<file path="src/rtl/v_pkg.sv">
// v_pkg: shared command encoding and default widths for the list update
// datapath. The state word layout lives in each module because its width
// follows module parameters.
package v_pkg;

   typedef enum logic [1:0] {
      CMD_CLR = 2'd0,
      CMD_ADD = 2'd1,
      CMD_SUB = 2'd2,
      CMD_REP = 2'd3
   } cmd_t;

   localparam int V_KEY_W  = 32;
   localparam int V_SIZE_W = 16;

endpackage

</file>
<file path="src/rtl/v_state_fwd_mux.sv">
// v_state_fwd_mux: picks the freshest copy of a state entry for the compute
// stage. The write register wins over the write history, which wins over
// the RAM read data.
module v_state_fwd_mux #(
   parameter int ADDR_W = 4,
   parameter int DATA_W = 49
) (
   input  logic [ADDR_W-1:0] sel_addr,
   input  logic              s3_vld,
   input  logic [ADDR_W-1:0] s3_addr,
   input  logic [DATA_W-1:0] s3_data,
   input  logic              s4_vld,
   input  logic [ADDR_W-1:0] s4_addr,
   input  logic [DATA_W-1:0] s4_data,
   input  logic [DATA_W-1:0] ram_data,
   output logic [DATA_W-1:0] old_data
);

   // Priority match: newest in-flight write first, RAM data last
   always_comb begin
      old_data = ram_data;
      if (s3_vld && (s3_addr == sel_addr)) begin
         old_data = s3_data;
      end else if (s4_vld && (s4_addr == sel_addr)) begin
         old_data = s4_data;
      end
   end

endmodule

</file>
<file path="src/rtl/v_state_update_pipe.sv">
// v_state_update_pipe: three-stage read-modify-write pipeline applying list
// update commands to a per-product state table {vld, key, size}.
// Optional feature macro: V_STATE_UPDATE_PIPE_SAT_EN (saturating size
// arithmetic with an error pulse); without it sizes wrap and o_err_r is 0.
module v_state_update_pipe
   import v_pkg::*;
#(
   parameter int N_ID   = 16,
   parameter int KEY_W  = V_KEY_W,
   parameter int SIZE_W = V_SIZE_W,
   localparam int ADDR_W  = (N_ID > 1) ? $clog2(N_ID) : 1,
   localparam int STATE_W = 1 + KEY_W + SIZE_W
) (
   input  logic               clk,
   input  logic               rst_n,
   input  logic               i_upd_vld,
   input  logic [ADDR_W-1:0]  i_upd_prod_id,
   input  logic [1:0]         i_upd_cmd,
   input  logic [KEY_W-1:0]   i_upd_key,
   input  logic [SIZE_W-1:0]  i_upd_size,
   output logic               o_state_ren,
   output logic [ADDR_W-1:0]  o_state_raddr,
   input  logic [STATE_W-1:0] i_state_rdata,
   output logic               o_state_wen_r,
   output logic [ADDR_W-1:0]  o_state_waddr_r,
   output logic [STATE_W-1:0] o_state_wdata_r,
   output logic               o_err_r
);

   localparam logic [ADDR_W:0] ID_LIMIT = (ADDR_W+1)'(N_ID);

   logic               s1_vld;
   logic [ADDR_W-1:0]  s1_prod_id;
   cmd_t               s1_cmd;
   logic [KEY_W-1:0]   s1_key;
   logic [SIZE_W-1:0]  s1_size;

   logic               s2_vld;
   logic [ADDR_W-1:0]  s2_prod_id;
   cmd_t               s2_cmd;
   logic [KEY_W-1:0]   s2_key;
   logic [SIZE_W-1:0]  s2_size;

   logic               s4_vld;
   logic [ADDR_W-1:0]  s4_addr;
   logic [STATE_W-1:0] s4_data;

   logic [STATE_W-1:0] old_state;
   logic               old_vld;
   logic [KEY_W-1:0]   old_key;
   logic [SIZE_W-1:0]  old_size;
   logic [STATE_W-1:0] new_state;
   logic               wen_c;
`ifdef V_STATE_UPDATE_PIPE_SAT_EN
   logic               err_c;
   logic [SIZE_W:0]    sum_w;
`endif

   // S1 control: valid bit and read address, cleared on reset
   always_ff @(posedge clk or negedge rst_n) begin
      if (!rst_n) begin
         s1_vld     <= 1'b0;
         s1_prod_id <= '0;
      end else begin
         s1_vld <= i_upd_vld;
         if (i_upd_vld) begin
            s1_prod_id <= i_upd_prod_id;
         end
      end
   end

   // S1 payload capture, no reset needed
   always_ff @(posedge clk) begin
      if (i_upd_vld) begin
         s1_cmd  <= cmd_t'(i_upd_cmd);
         s1_key  <= i_upd_key;
         s1_size <= i_upd_size;
      end
   end

   // Out-of-range products never issue a read and never reach S2
   always_comb begin
      o_state_ren   = s1_vld && ({1'b0, s1_prod_id} < ID_LIMIT);
      o_state_raddr = s1_prod_id;
   end

   // S2 valid follows the read enable so dropped commands vanish here
   always_ff @(posedge clk or negedge rst_n) begin
      if (!rst_n) begin
         s2_vld <= 1'b0;
      end else begin
         s2_vld <= o_state_ren;
      end
   end

   // S2 payload capture alongside the RAM read
   always_ff @(posedge clk) begin
      if (o_state_ren) begin
         s2_prod_id <= s1_prod_id;
         s2_cmd     <= s1_cmd;
         s2_key     <= s1_key;
         s2_size    <= s1_size;
      end
   end

   v_state_fwd_mux #(
      .ADDR_W (ADDR_W),
      .DATA_W (STATE_W)
   ) u_fwd_mux (
      .sel_addr (s2_prod_id),
      .s3_vld   (o_state_wen_r),
      .s3_addr  (o_state_waddr_r),
      .s3_data  (o_state_wdata_r),
      .s4_vld   (s4_vld),
      .s4_addr  (s4_addr),
      .s4_data  (s4_data),
      .ram_data (i_state_rdata),
      .old_data (old_state)
   );

   // Compute the new state word from the forwarded old state and command
   always_comb begin
      old_vld   = old_state[STATE_W-1];
      old_key   = old_state[SIZE_W +: KEY_W];
      old_size  = old_state[SIZE_W-1:0];
      new_state = '0;
      wen_c     = 1'b0;
`ifdef V_STATE_UPDATE_PIPE_SAT_EN
      err_c     = 1'b0;
      sum_w     = {1'b0, old_size} + {1'b0, s2_size};
`endif
      case (s2_cmd)
         CMD_CLR: begin
            wen_c = 1'b1;
         end
         CMD_ADD: begin
            wen_c = 1'b1;
            if (!old_vld) begin
               new_state = {1'b1, s2_key, s2_size};
            end else begin
`ifdef V_STATE_UPDATE_PIPE_SAT_EN
               if (sum_w[SIZE_W]) begin
                  new_state = {1'b1, old_key, {SIZE_W{1'b1}}};
                  err_c     = 1'b1;
               end else begin
                  new_state = {1'b1, old_key, sum_w[SIZE_W-1:0]};
               end
`else
               new_state = {1'b1, old_key, old_size + s2_size};
`endif
            end
         end
         CMD_SUB: begin
            if (old_vld) begin
               wen_c = 1'b1;
`ifdef V_STATE_UPDATE_PIPE_SAT_EN
               if (s2_size > old_size) begin
                  err_c = 1'b1;
               end else if (old_size != s2_size) begin
                  new_state = {1'b1, old_key, old_size - s2_size};
               end
`else
               if (old_size != s2_size) begin
                  new_state = {1'b1, old_key, old_size - s2_size};
               end
`endif
            end
`ifdef V_STATE_UPDATE_PIPE_SAT_EN
            else begin
               err_c = 1'b1;
            end
`endif
         end
         CMD_REP: begin
            wen_c     = 1'b1;
            new_state = {1'b1, s2_key, s2_size};
         end
         default: begin
            wen_c = 1'b0;
         end
      endcase
   end

   // S3 write register drives the RAM and is the first forwarding source
   always_ff @(posedge clk or negedge rst_n) begin
      if (!rst_n) begin
         o_state_wen_r   <= 1'b0;
         o_state_waddr_r <= '0;
         o_state_wdata_r <= '0;
      end else begin
         o_state_wen_r <= s2_vld && wen_c;
         if (s2_vld && wen_c) begin
            o_state_waddr_r <= s2_prod_id;
            o_state_wdata_r <= new_state;
         end
      end
   end

`ifdef V_STATE_UPDATE_PIPE_SAT_EN
   // Arithmetic error pulse, aligned with the write it belongs to
   always_ff @(posedge clk or negedge rst_n) begin
      if (!rst_n) begin
         o_err_r <= 1'b0;
      end else begin
         o_err_r <= s2_vld && err_c;
      end
   end
`else
   assign o_err_r = 1'b0;
`endif

   // S4 valid: remembers that the previous cycle carried a RAM write
   always_ff @(posedge clk or negedge rst_n) begin
      if (!rst_n) begin
         s4_vld <= 1'b0;
      end else begin
         s4_vld <= o_state_wen_r;
      end
   end

   // S4 payload covers the write not yet visible to the current read
   always_ff @(posedge clk) begin
      if (o_state_wen_r) begin
         s4_addr <= o_state_waddr_r;
         s4_data <= o_state_wdata_r;
      end
   end

endmodule
</file>
<file path="config.mk">
export PLATFORM = asap7
export DESIGN_NAME = v_state_update_pipe
export DESIGN_NICKNAME = d
export VERILOG_FILES = /design/src/rtl/v_pkg.sv /design/src/rtl/v_state_fwd_mux.sv /design/src/rtl/v_state_update_pipe.sv
export SDC_FILE = /design/constraint.sdc
export NUM_CORES = 1
export LEC_CHECK = 0
export ABC_CLOCK_PERIOD_IN_PS = 1125
export BUFFER_PORTS_ARGS = -buffer_cell BUFx2_ASAP7_75t_R
export CAP_MARGIN = 20
export CORE_ASPECT_RATIO = 0.7
export CORE_MARGIN = 1.5
export CORE_UTILIZATION = 50
export CORNER = BC
export DETAILED_ROUTE_END_ITERATION = 8
export GPL_TIMING_DRIVEN = 0
export HOLD_SLACK_MARGIN = 6.0
export PLACE_DENSITY = 0.72
export SETUP_SLACK_MARGIN = 40.0
export SYNTH_ARGS = -nofsm -noshare
export SYNTH_HDL_FRONTEND = slang
export SYNTH_SLANG_ARGS = --single-unit
</file>
<file path="constraint.sdc">
# times in ps, capacitances in fF
create_clock -name clk -period 1125 [get_ports clk]
set_input_delay 112.5 -clock clk [delete_from_list [all_inputs] [get_ports clk]]
set_output_delay 112.5 -clock clk [all_outputs]
set_load 0.5 [all_outputs]
</file>
==> metrics list, run 1 <==
- By area the synthesized netlist is led by DFFHQNx1_ASAP7_75t_R (24%), DFFASRHQNx1_ASAP7_75t_R (12%), NAND2x1_ASAP7_75t_R (7.0%), OA21x2_ASAP7_75t_R (5.8%), AO21x1_ASAP7_75t_R (5.4%).
- Summing the areas of all fa, ha and maj instances in the mapped netlist gives 1.54% of the synthesized area.
- The first detailed-routing pass took 4 iterations.
- Worst IR Drop VDD: 1.94 mV
- Longest Clk Path Bufs: 3
- Number of H-tree branching levels: 1
* Final hold violation count: 0
- Total routing resource utilization after global routing: 11.2%
* Synth Instances: 1396
- Counting I/O delays and the setup requirement, the final critical path takes 482 ps.
- The total overflow left after global routing is 0.
- Synthesis instantiated 47 different standard cells from the library.
- Die Wd: 26.2 um
- The via count of the first global-routing pass was 12200.
- Most common cell after layout, fill and taps aside: BUFx2_ASAP7_75t_R
- The first global-routing pass estimated 7080 um of wire.
* Total standard cell area after synthesis: 188 um2
- Cell family with the largest share of critical-path delay: compound AO/OA/AOI/OAI gates
- After clock tree synthesis, the flow added hold-fix buffers numbering 0.
- Overall power: 1.06 mW
- Critical path data required time: 1170 ps
- Run status: finished clean
- After floorplanning, the core was divided into 59 placement rows.
- DRC errors left: 0
- DRT antenna net count: 0
- The synthesized netlist devotes 30.5% of its cell area to compound gates.
- Area of the die: 503 um2
* Commonest cells after routing, fill and taps aside: BUFx2_ASAP7_75t_R (256), DFFHQNx1_ASAP7_75t_R (157), NAND2x1_ASAP7_75t_R (150)
- Die boundary height: 19.2 um
- Fraction of final layout cells sized beyond drive strength 1: 44.9%
- Type of the worst min-delay path: flop to flop
* Largest family of logic cells by synthesized area: compound AO/OA/AOI/OAI gates
- Traced cell by cell, the critical path runs through BUFx3 -> XNOR2x2 -> AND5x2 -> BUFx2 -> OA31x2 -> NOR2x1 -> FAx1 -> OA21x2 -> OA31x2 -> OR4x1 -> AND4x1 -> OA21x2 -> AO32x1 -> XNOR2x2 -> OA211x2 -> OA211x2 -> AOI21x1.
- Number of cells upsized or downsized after cts: 0
- Type of origin of the critical path: flop
* Rel. slew slack: 13.6%
* Final core utilization: 57.3%
- After synthesis, the mean cell area works out to 0.135 um2.
- The synthesized netlist devotes 4.54% of its cell area to XOR and XNOR gates.
- Clock skew: 8.53 ps
* Final number of max-transition violations: 0
- CTS sink count: 218
- The largest single stage delay on the critical path is 41 ps.
* Initial core utilization: 51.0%
- Number of buffers added for setup after CTS: 0
- Total negative slack for setup checks: 0 ps
- Fin worst setup slack: 643 ps
- Sequential share of the synthesized area: 36.7%
* Number of maximum-capacitance violations: 0
- Clock tree from TritonCTS: done
- In this run the static leakage power is 121 nW.
- The placed instances occupy a cell area of 206 um2.
* Sum of M4 wire segment lengths after detailed routing: 776 um
* Element type at the critical path end: flop
* CP Class: flop to flop
- Final setup violation count: 0
- At the end of routability-driven placement, the weighted congestion stood at 0.642.
- Of the total synthesized cell area, the portion taken by AND, OR, NAND and NOR gates is 19.6%.
* Number of DRC markers after the initial detailed-route iteration: 361
- HPWL after detailed placement: 3790 um
- In this run the power density over the cells is 5030 nW/um2.
- The core region is 368 um2.
* Critical Path Slowest Stage Cell: OA31x2_ASAP7_75t_R
- In the synthesized netlist the dominant register cell turns out to be DFFHQNx1_ASAP7_75t_R.
* Routed vias: 14100
* RSZ-0062 raised after global routing: false
- Fin Hold WS: 31.3 ps
* Maximum number of pins on one net before global-route repair: 62
- At the pin with the least slew margin, the transition time is 277 ps.
* Total instance count after detailed placement: 1738
* Number of antenna diodes: 0
* Final layout net count: 1743
- Counting flops and latches in the post-synthesis netlist gives 218.
* Number of vias per cell after detailed routing: 8.00
- Syn. warnings: 1
- Pin placement for this block handled 166 I/O pins.
* Signal arrival time at the worst endpoint: 527 ps
- Prior to clock tree synthesis, the placed netlist has a worst setup slack of 658 ps.
- Number of standard cells in the final layout excluding fillers: 1760
- Buffers inserted during clock tree synthesis total 13.
- Layout overhead on the synthesized area: 12.3%
* Worst Path Max Fanout: 10
* I/O Buffers: 164
- Buf+Inv Stages, Crit Path: 2
- Maximum operating frequency: 2070 MHz
- After detailed routing, the M3 layer carries 1910 um of wire.
- Yosys top cell area share: 24.4%
* Final cell area excluding filler cells: 211 um2
* CTS Root Buffer Type: BUFx8_ASAP7_75t_R
- The clock reaches the later pin of the worst-skew pair after 66 ps.
* M2 wire length: 1990 um
- After synthesis, the share of flip-flops with an asynchronous set or reset is 28.0%.
* Final period utilization: 42.9%
* Routed wirelength normalized by instance count: 2.75 um
- Clock transition at the registers of the reported paths: 18 ps
* Wirelength, routed: 4840 um
- The largest total area in the synthesized netlist belongs to DFFHQNx1_ASAP7_75t_R.
logic make-up (layout without fill, tap and decap cells):
group                    count (synthesis)  count (layout)
AO/OA/AOI/OAI                          474             474
AND/OR/NAND/NOR                        409             409
buffers and inverters                  219             405
flip-flops                             218             218
XOR/XNOR                                53              53
adder cells (fa/ha/maj)                 21              21
other                                    2              62
per-layer routing:
| metal | GRT usage, % | part of all wire, % | vias up |
|---|---|---|---|
| M2 | 31.0 | 41 | 7623 |
| M1 | - | - | 5178 |
| M3 | 18.4 | 39 | 1124 |
| M7 | 0 | 0 | - |
| M4 | 4.04 | 16 | 148 |
| M6 | 0 | 0.021 | 0 |
| M5 | 2.24 | 3.3 | 4 |
where the power goes:
part	switching, mW	total [mW]	internal (mW)
Combinational	0.209	0.432	0.223
Sequential	0.0501	0.409	0.359
Clock	0.112	0.219	0.107
layout make-up:
class,instances,area (um2)
clock inverters,6,0.889
inverters,113,4.96
multi-input cells,957,106
clock buffers,16,4.11
fillers,1938,157
plain buffers,106,8.31
well taps,118,3.44
tie cells,62,2.71
repair buffers,164,12.0
flip-flops and latches,218,68.9
sequential cells by signal (all words and copies together) (netlist names):
signal,count
s2_size,16
o_state_wdata_r,49
s2_vld,1
o_state_waddr_r,4
s2_key,32
s4_vld,1
o_state_wen_r,1
s4_addr,4
s2_prod_id,4
o_state_raddr,4
o_state_ren,1
s1_cmd,2
s1_size,16
s4_data,49
s2_cmd,2
s1_key,32
path summary, 6_finish.rpt:
| path | endpoint | depth (start not counted) | slack [ps] | startpoint |
|---|---|---|---|---|
| max in group asynchronous | o_state_wdata_r[10] | 1 | 978 | rst_n |
| min in group asynchronous | o_state_ren | 1 | 75 | rst_n |
| worst min-delay path | s2_key[10] | 1 | 31 | s1_key[10] |
| worst max register to register | o_state_wdata_r[10] | 17 | 643 | s2_prod_id[2] |
| worst min register to register | s2_key[10] | 1 | 31 | s1_key[10] |
| worst max-delay path | o_state_wdata_r[10] | 17 | 643 | s2_prod_id[2] |
Yosys cell counts, types with 3 or more instances:
cell type,count
DFFHQNx1_ASAP7_75t_R,157
NAND2x1_ASAP7_75t_R,150
AO21x1_ASAP7_75t_R,115
INVx1_ASAP7_75t_R,112
OA21x2_ASAP7_75t_R,107
BUFx2_ASAP7_75t_R,90
OA211x2_ASAP7_75t_R,81
AOI21x1_ASAP7_75t_R,79
AND2x2_ASAP7_75t_R,74
DFFASRHQNx1_ASAP7_75t_R,61
NOR2x1_ASAP7_75t_R,60
OR2x2_ASAP7_75t_R,46
XNOR2x2_ASAP7_75t_R,41
OA31x2_ASAP7_75t_R,31
AO31x2_ASAP7_75t_R,26
AND4x1_ASAP7_75t_R,19
MAJx2_ASAP7_75t_R,19
OR3x1_ASAP7_75t_R,19
OR4x1_ASAP7_75t_R,18
AND3x1_ASAP7_75t_R,16
BUFx3_ASAP7_75t_R,11
OAI21x1_ASAP7_75t_R,10
XOR2x2_ASAP7_75t_R,10
AO32x1_ASAP7_75t_R,5
OA22x2_ASAP7_75t_R,5
AO221x1_ASAP7_75t_R,3
(Power assumes the default switching activity.)
==> inputs of run 2 (changes only) <==
ABC_CLOCK_PERIOD_IN_PS = 455   (was 1125)
clock period = 455 ps   (was 1125 ps; I/O delays follow)
==> run 2 against run 1 <==
  * Cell count is 8.6% higher
  * Clock power grew to 2.6 times the previous value
  * Routed wire length increased by 3.3%
==> metrics list, run 2 (synthesis gave the netlist of run 1 again) <==
* Run status: finished clean
* Number of standard cells in the final layout excluding fillers: 1911
- Number of H-tree branching levels: 1
* Clock transition at the registers of the reported paths: 15 ps
* Placeable core area: 368 um2
- Clock latency on the worst-skew pair, taken at its later pin, is 65 ps.
- DRT antenna net count: 0
- The number of antenna diodes in the final layout is 0.
- First-pass iteration count of the detailed router: 4
* Clock skew: 6.76 ps
* Initial core utilization: 51.0%
* Area of the die: 503 um2
* Final period utilization: 95.8%
- For this design the static power due to leakage is 131 nW.
- Fraction of final layout cells sized beyond drive strength 1: 49.9%
- For this block, wires on M2 add up to 2030 um.
- STA puts the critical path data arrival time at 481 ps.
- The via count of the first global-routing pass came to 12800.
- For this run, the top clock speed supported by timing is 2300 MHz.
* DRC errors left: 0
* Number of DRC markers after the initial detailed-route iteration: 315
- HPWL after detailed placement: 3790 um
* Largest registers: o_state_wdata_r x49, s4_data x49
* DR WL M3: 2060 um
- First-pass GRT wire length: 7290 um
- CP Class: flop to flop
- For this block, the via count after detailed routing is 14800.
- In this run the deepest clock path goes through 3 buffers.
- Along the worst path, the maximum fanout reaches 4.
- In this run the power density over the cells is 12200 nW/um2.
- The die is 26.2 um wide.
* Number of buffers added by the clock tree synthesis step: 13
- The final layout contains 1894 nets.
- Die boundary height: 19.2 um
- 166 I/O pins were placed.
* Routed wirelength normalized by instance count: 2.61 um
* Total instance count after detailed placement: 1738
- Min cycle time layout: 436 ps
- In the layout the commonest cells are BUFx2_ASAP7_75t_R (358), DFFHQNx1_ASAP7_75t_R (157), NAND2x1_ASAP7_75t_R (149).
- Maximum number of pins on one net before global-route repair: 62
- The total count of max-transition violations in the final report is 0.
- Across the run, the number of max-cap violations was 0.
- The worst pin sits at a relative slew slack of 10.1%.
* CTS sink count: 218
* Critical path data required time: 500 ps
- The library cell used most frequently in the layout, excluding fill and tap cells, is BUFx2_ASAP7_75t_R.
* Total routing resource utilization after global routing: 11.5%
* Final hold violation count: 0
- Number of vias per cell after detailed routing: 7.74
- The congestion estimate from routability-driven global placement came to 0.612.
* Overall power: 2.73 mW
- Sum of M4 wire segment lengths after detailed routing: 757 um
- TritonCTS built the clock tree.
- Total number of placement rows: 59
* Worst IR Drop VDD: 4.44 mV
- Remaining global-route overflow: 0
- CTS Root Buffer Type: BUFx8_ASAP7_75t_R
- The area growth from synthesis to layout is 19.1%.
- Type of origin of the critical path: flop
- Setup violations remaining at the end of the flow were counted as 0.
* Wirelength, routed: 5000 um
* Filler Cell Count: 1897
* Element type at the critical path end: flop
* Type of the worst min-delay path: input port to flop
- For the pin with the worst max-slew slack, the measured transition is 288 ps.
- Buffers placed on the I/O ports in this run total 164.
- Setup repair after global routing could not meet its margin everywhere.
run 2: metrics by stage:
stage               setup TNS, ps  cell area [um2]  util, %  hold slack [ps]  worst slack (ps)
floorplan                       0              190        -             28.6              29.1
global placement            -9.29              206     55.9             37.0             -9.29
detailed placement          -8.88              206     55.9             37.2             -8.88
CTS                             0              221     60.1             10.3              27.3
global route                    0              224     60.8             8.96              12.1
finish                          0              224     60.8             14.5              19.3
run 2: what timing repair did:
action	in CTS	in global routing
endpoints found under the setup margin	7	38
endpoints found under the hold margin	55	2
setup buffers	18	23
hold buffers	109	1
pin swaps	13	13
resized for setup	20	10
run 2: final timing paths:
kind                       cells past startpoint             endpoint  slack (ps)           from
setup reg to reg                              19  o_state_wdata_r[10]          19  s2_prod_id[0]
min in group asynchronous                      2          o_state_ren          19          rst_n
max in group asynchronous                      2   o_state_wdata_r[7]         357          rst_n
hold / removal                                 5            s1_key[4]          15   i_upd_key[4]
setup / recovery                              19  o_state_wdata_r[10]          19  s2_prod_id[0]
hold reg to reg                                1            s2_key[5]          35      s1_key[5]
run 2: layer usage:
layer,track usage [%],share of wire (%)
M2,31.2,41
M3,19.8,41
M5,2.09,3.0
M6,0,0
M4,3.90,15
M7,0,0
run 2: layout make-up:
cell class	count	area, um2	area share [%]
Buffer	106	8.89	3.98
Clock buffer	16	4.58	2.05
Clock inverter	6	0.846	0.378
Inverter	113	4.99	2.23
Multi-Input combinational cell	957	106	47.3
Sequential cell	218	68.9	30.8
Tap cell	118	3.44	1.54
Tie cell	62	2.71	1.21
Timing Repair Buffer	315	23.6	10.6
run 2: where the power goes:
group	total [mW]	internal, mW	leakage, nW	switching [mW]
combinational	1.14	0.607	94.9	0.535
clock	0.571	0.296	5.12	0.275
sequential	1.01	0.888	30.7	0.124
total	2.73	1.79	131	0.935
run 2: critical path: stages, from the launching register on:
cell	delay (ps)
DFFHQNx1_ASAP7_75t_R	39
BUFx6f_ASAP7_75t_R	15
OR2x2_ASAP7_75t_R	16
AO221x1_ASAP7_75t_R	20
BUFx6f_ASAP7_75t_R	15
BUFx12f_ASAP7_75t_R	12
OA31x2_ASAP7_75t_R	18
OA31x2_ASAP7_75t_R	24
NOR2x1_ASAP7_75t_R	12
FAx1_ASAP7_75t_R	26
OA21x2_ASAP7_75t_R	21
OA31x2_ASAP7_75t_R	20
OR4x1_ASAP7_75t_R	16
AND4x1_ASAP7_75t_R	25
OA21x2_ASAP7_75t_R	21
AO32x1_ASAP7_75t_R	25
XNOR2x2_ASAP7_75t_R	28
OA211x2_ASAP7_75t_R	21
OA211x2_ASAP7_75t_R	27
AOI21x1_ASAP7_75t_R	9
==> inputs of run 3 (changes only) <==
RECOVER_POWER = 50   (was default)
==> run 3 against run 2 <==
  * Count of clock-buffer cells in the layout unchanged
  * Die area is the same
  * Design area barely moved
  * Clock power about the same
  * Total power hardly changed
  * Non-clock buffer count did not move
  * Cell count did not move
  * Critical path depth stayed put
  * Critical endpoint unchanged
  * Highest routed layer unchanged
  * Global-route usage unchanged
  * Worst setup slack improved by 1.0 ps
  * Sequential share of layout area is essentially flat
  * Combinational power is essentially flat
==> metrics list, run 3 (synthesis gave the netlist of run 1 again) <==
* Start of the worst register-to-register path: s2_prod_id[0]
- Number of maximum-capacitance violations: 0
* Die boundary height: 19.2 um
* Layout overhead on the synthesized area: 19.1%
- TritonCTS created 13 clock buffers.
- Weighted congestion reported at the end of routability-driven placement: 0.612
* Worst Path Max Fanout: 4
- Entering global routing, the biggest net connects 62 pins.
* Wirelength, routed: 4990 um
* Element type at the critical path end: flop
- For this run, the share of the core covered by cells in the final layout is 60.8%.
- The clock reaches the later pin of the worst-skew pair after 63 ps.
* Vias in the first global route: 12800
- For this run, the number of standard cells in the final layout without fillers is 1911.
- The clock passes through at most 3 buffers.
* Rel. slew slack: 8.20%
* Number of DRC markers after the initial detailed-route iteration: 326
- At the worst endpoint, the arrival time is 480 ps.
* Placeable core area: 368 um2
- For this design the ratio of total power to cell area is 12200 nW/um2.
- For this run, global-route usage on M4 was measured as 3.90%.
- DRC errors left: 0
* Number of H-tree branching levels: 1
* Cells on worst reg2reg path: 19
- Final cell area excluding filler cells: 224 um2
- In this run the static leakage power is 131 nW.
- Final layout net count: 1894
- Commonest cells after routing, fill and taps aside: BUFx2_ASAP7_75t_R (359), DFFHQNx1_ASAP7_75t_R (157), NAND2x1_ASAP7_75t_R (149)
* Clock skew: 6.12 ps
- Final setup violation count: 0
* Maximum operating frequency: 2300 MHz
- Clock tree from TritonCTS: done
- Routed vias: 14700
- CTS sink count: 218
- Worst IR Drop VDD: 4.44 mV
- Data on the critical path is required at its endpoint by 500 ps.
- The critical path ends at o_state_wdata_r[10].
* Filler Cell Count: 1898
* Type of the worst min-delay path: input port to flop
- The layer flagged by global routing as most heavily used is M2.
* Total instance count after detailed placement: 1738
* Worst reg2reg setup slack: 20 ps
- The HPWL after detailed placement is 3790 um.
- Final number of max-transition violations: 0
* Min cycle time layout: 435 ps
- Overall power: 2.73 mW
* Routed wirelength normalized by instance count: 2.61 um
- Type of origin of the critical path: flop
- Once placement finished, the instance area stood at 206 um2.
* Clock transition at the registers of the reported paths: 15 ps
- In this run the clock root is driven by a BUFx8_ASAP7_75t_R.
- Leaving out fill and tap cells, the most frequent cell in the layout is BUFx2_ASAP7_75t_R.
- CP Class: flop to flop
- Number of vias per cell after detailed routing: 7.70
* Initial core utilization: 51.0%
* Fraction of final layout cells sized beyond drive strength 1: 49.9%
- The endpoint identified for the worst register-to-register timing path is o_state_wdata_r[10].
- For this design the top-level I/O count stands at 166.
* First-pass GRT wire length: 7290 um
- First-pass iteration count of the detailed router: 4
* Die Wd: 26.2 um
* RSZ-0062 raised after global routing: true
- Across every metal layer, demand over resource in global routing totals 11.5%.
- For the pin with the worst max-slew slack, the measured transition is 294 ps.
- Largest registers: o_state_wdata_r x49, s4_data x49
- Buffers placed on the I/O ports in this run total 164.
* Fin Hold WS: 14.3 ps
* Run status: finished clean
* Remaining global-route overflow: 0
* M3 capacity usage during global routing: 19.8%
- Fraction of M2 tracks used by global routing: 31.2%
- In this run the core area contains 59 standard-cell rows.
* Critical path startpoint: s2_prod_id[0]
- DRT antenna net count: 0
- The number of endpoints with negative hold slack in the final report was 0.
- 0 antenna diodes ended up in the layout.
* Area of the die: 503 um2
- Final period utilization: 95.5%
-- run 3: repair_timing --
item                                    in CTS  in global routing
hold buffers                               109                  1
resized for setup                           20                 10
hold endpoints to repair                    55                  2
pin swaps                                   13                 13
endpoints found under the setup margin       7                 38
setup buffers                               18                 23
-- run 3: routing by layer --
layer / vias up / part of all wire [%] / wire length, um
M4: 129 / 15 / 749
M1: 5479 / - / -
M5: 0 / 3.0 / 149
M6: 0 / 0 / 0
M7: - / 0 / 0
M3: 1151 / 41 / 2050
M2: 7951 / 41 / 2030
-- run 3: final cells by class --
class	count	area [um2]	area share, %
Inverter	113	4.99	2.23
Tap cell	118	3.44	1.54
Buffer	106	8.88	3.97
Timing Repair Buffer	315	23.6	10.6
Clock inverter	6	0.846	0.378
Multi-Input combinational cell	957	106	47.3
Tie cell	62	2.71	1.21
Clock buffer	16	4.58	2.05
Sequential cell	218	68.9	30.8
-- run 3: report_power, final --
group | switching, mW | leakage (nW) | internal [mW]
clock network | 0.274 | 5.12 | 0.296
logic | 0.535 | 94.9 | 0.607
registers | 0.125 | 30.7 | 0.889
total | 0.933 | 131 | 1.79
-- run 3: through the flow --
step                worst slack (ps)  TNS, ps
floorplan                       29.1        0
global placement               -9.29    -9.29
detailed placement             -8.88    -8.88
CTS                             27.3        0
global route                    12.1        0
finish                          20.3        0
-- run 3: worst min path at each step --
| stage | from | to | cells after the start |
|---|---|---|---|
| finish | i_upd_key[4] | s1_key[4] | 5 |
| global route | i_upd_key[4] | s1_key[4] | 5 |
| global placement | s1_key[5] | s2_key[5] | 1 |
| floorplan | rst_n | o_state_raddr[0] | 0 |
| detailed placement | s1_key[2] | s2_key[2] | 1 |
| CTS | i_upd_size[2] | s1_size[2] | 5 |
-- run 3: critical path, cell delays in order (launching register included) --
cell and delay, ps:
DFFHQNx1_ASAP7_75t_R 39, BUFx6f_ASAP7_75t_R 16, OR2x2_ASAP7_75t_R 16, AO221x1_ASAP7_75t_R 20, BUFx6f_ASAP7_75t_R 15, BUFx12f_ASAP7_75t_R 12, OA31x2_ASAP7_75t_R 18, OA31x2_ASAP7_75t_R 24
NOR2x1_ASAP7_75t_R 12, FAx1_ASAP7_75t_R 25, OA21x2_ASAP7_75t_R 21, OA31x2_ASAP7_75t_R 20, OR4x1_ASAP7_75t_R 16, AND4x1_ASAP7_75t_R 25, OA21x2_ASAP7_75t_R 21, AO32x1_ASAP7_75t_R 25
XNOR2x2_ASAP7_75t_R 28, OA211x2_ASAP7_75t_R 21, OA211x2_ASAP7_75t_R 27, AOI21x1_ASAP7_75t_R 9
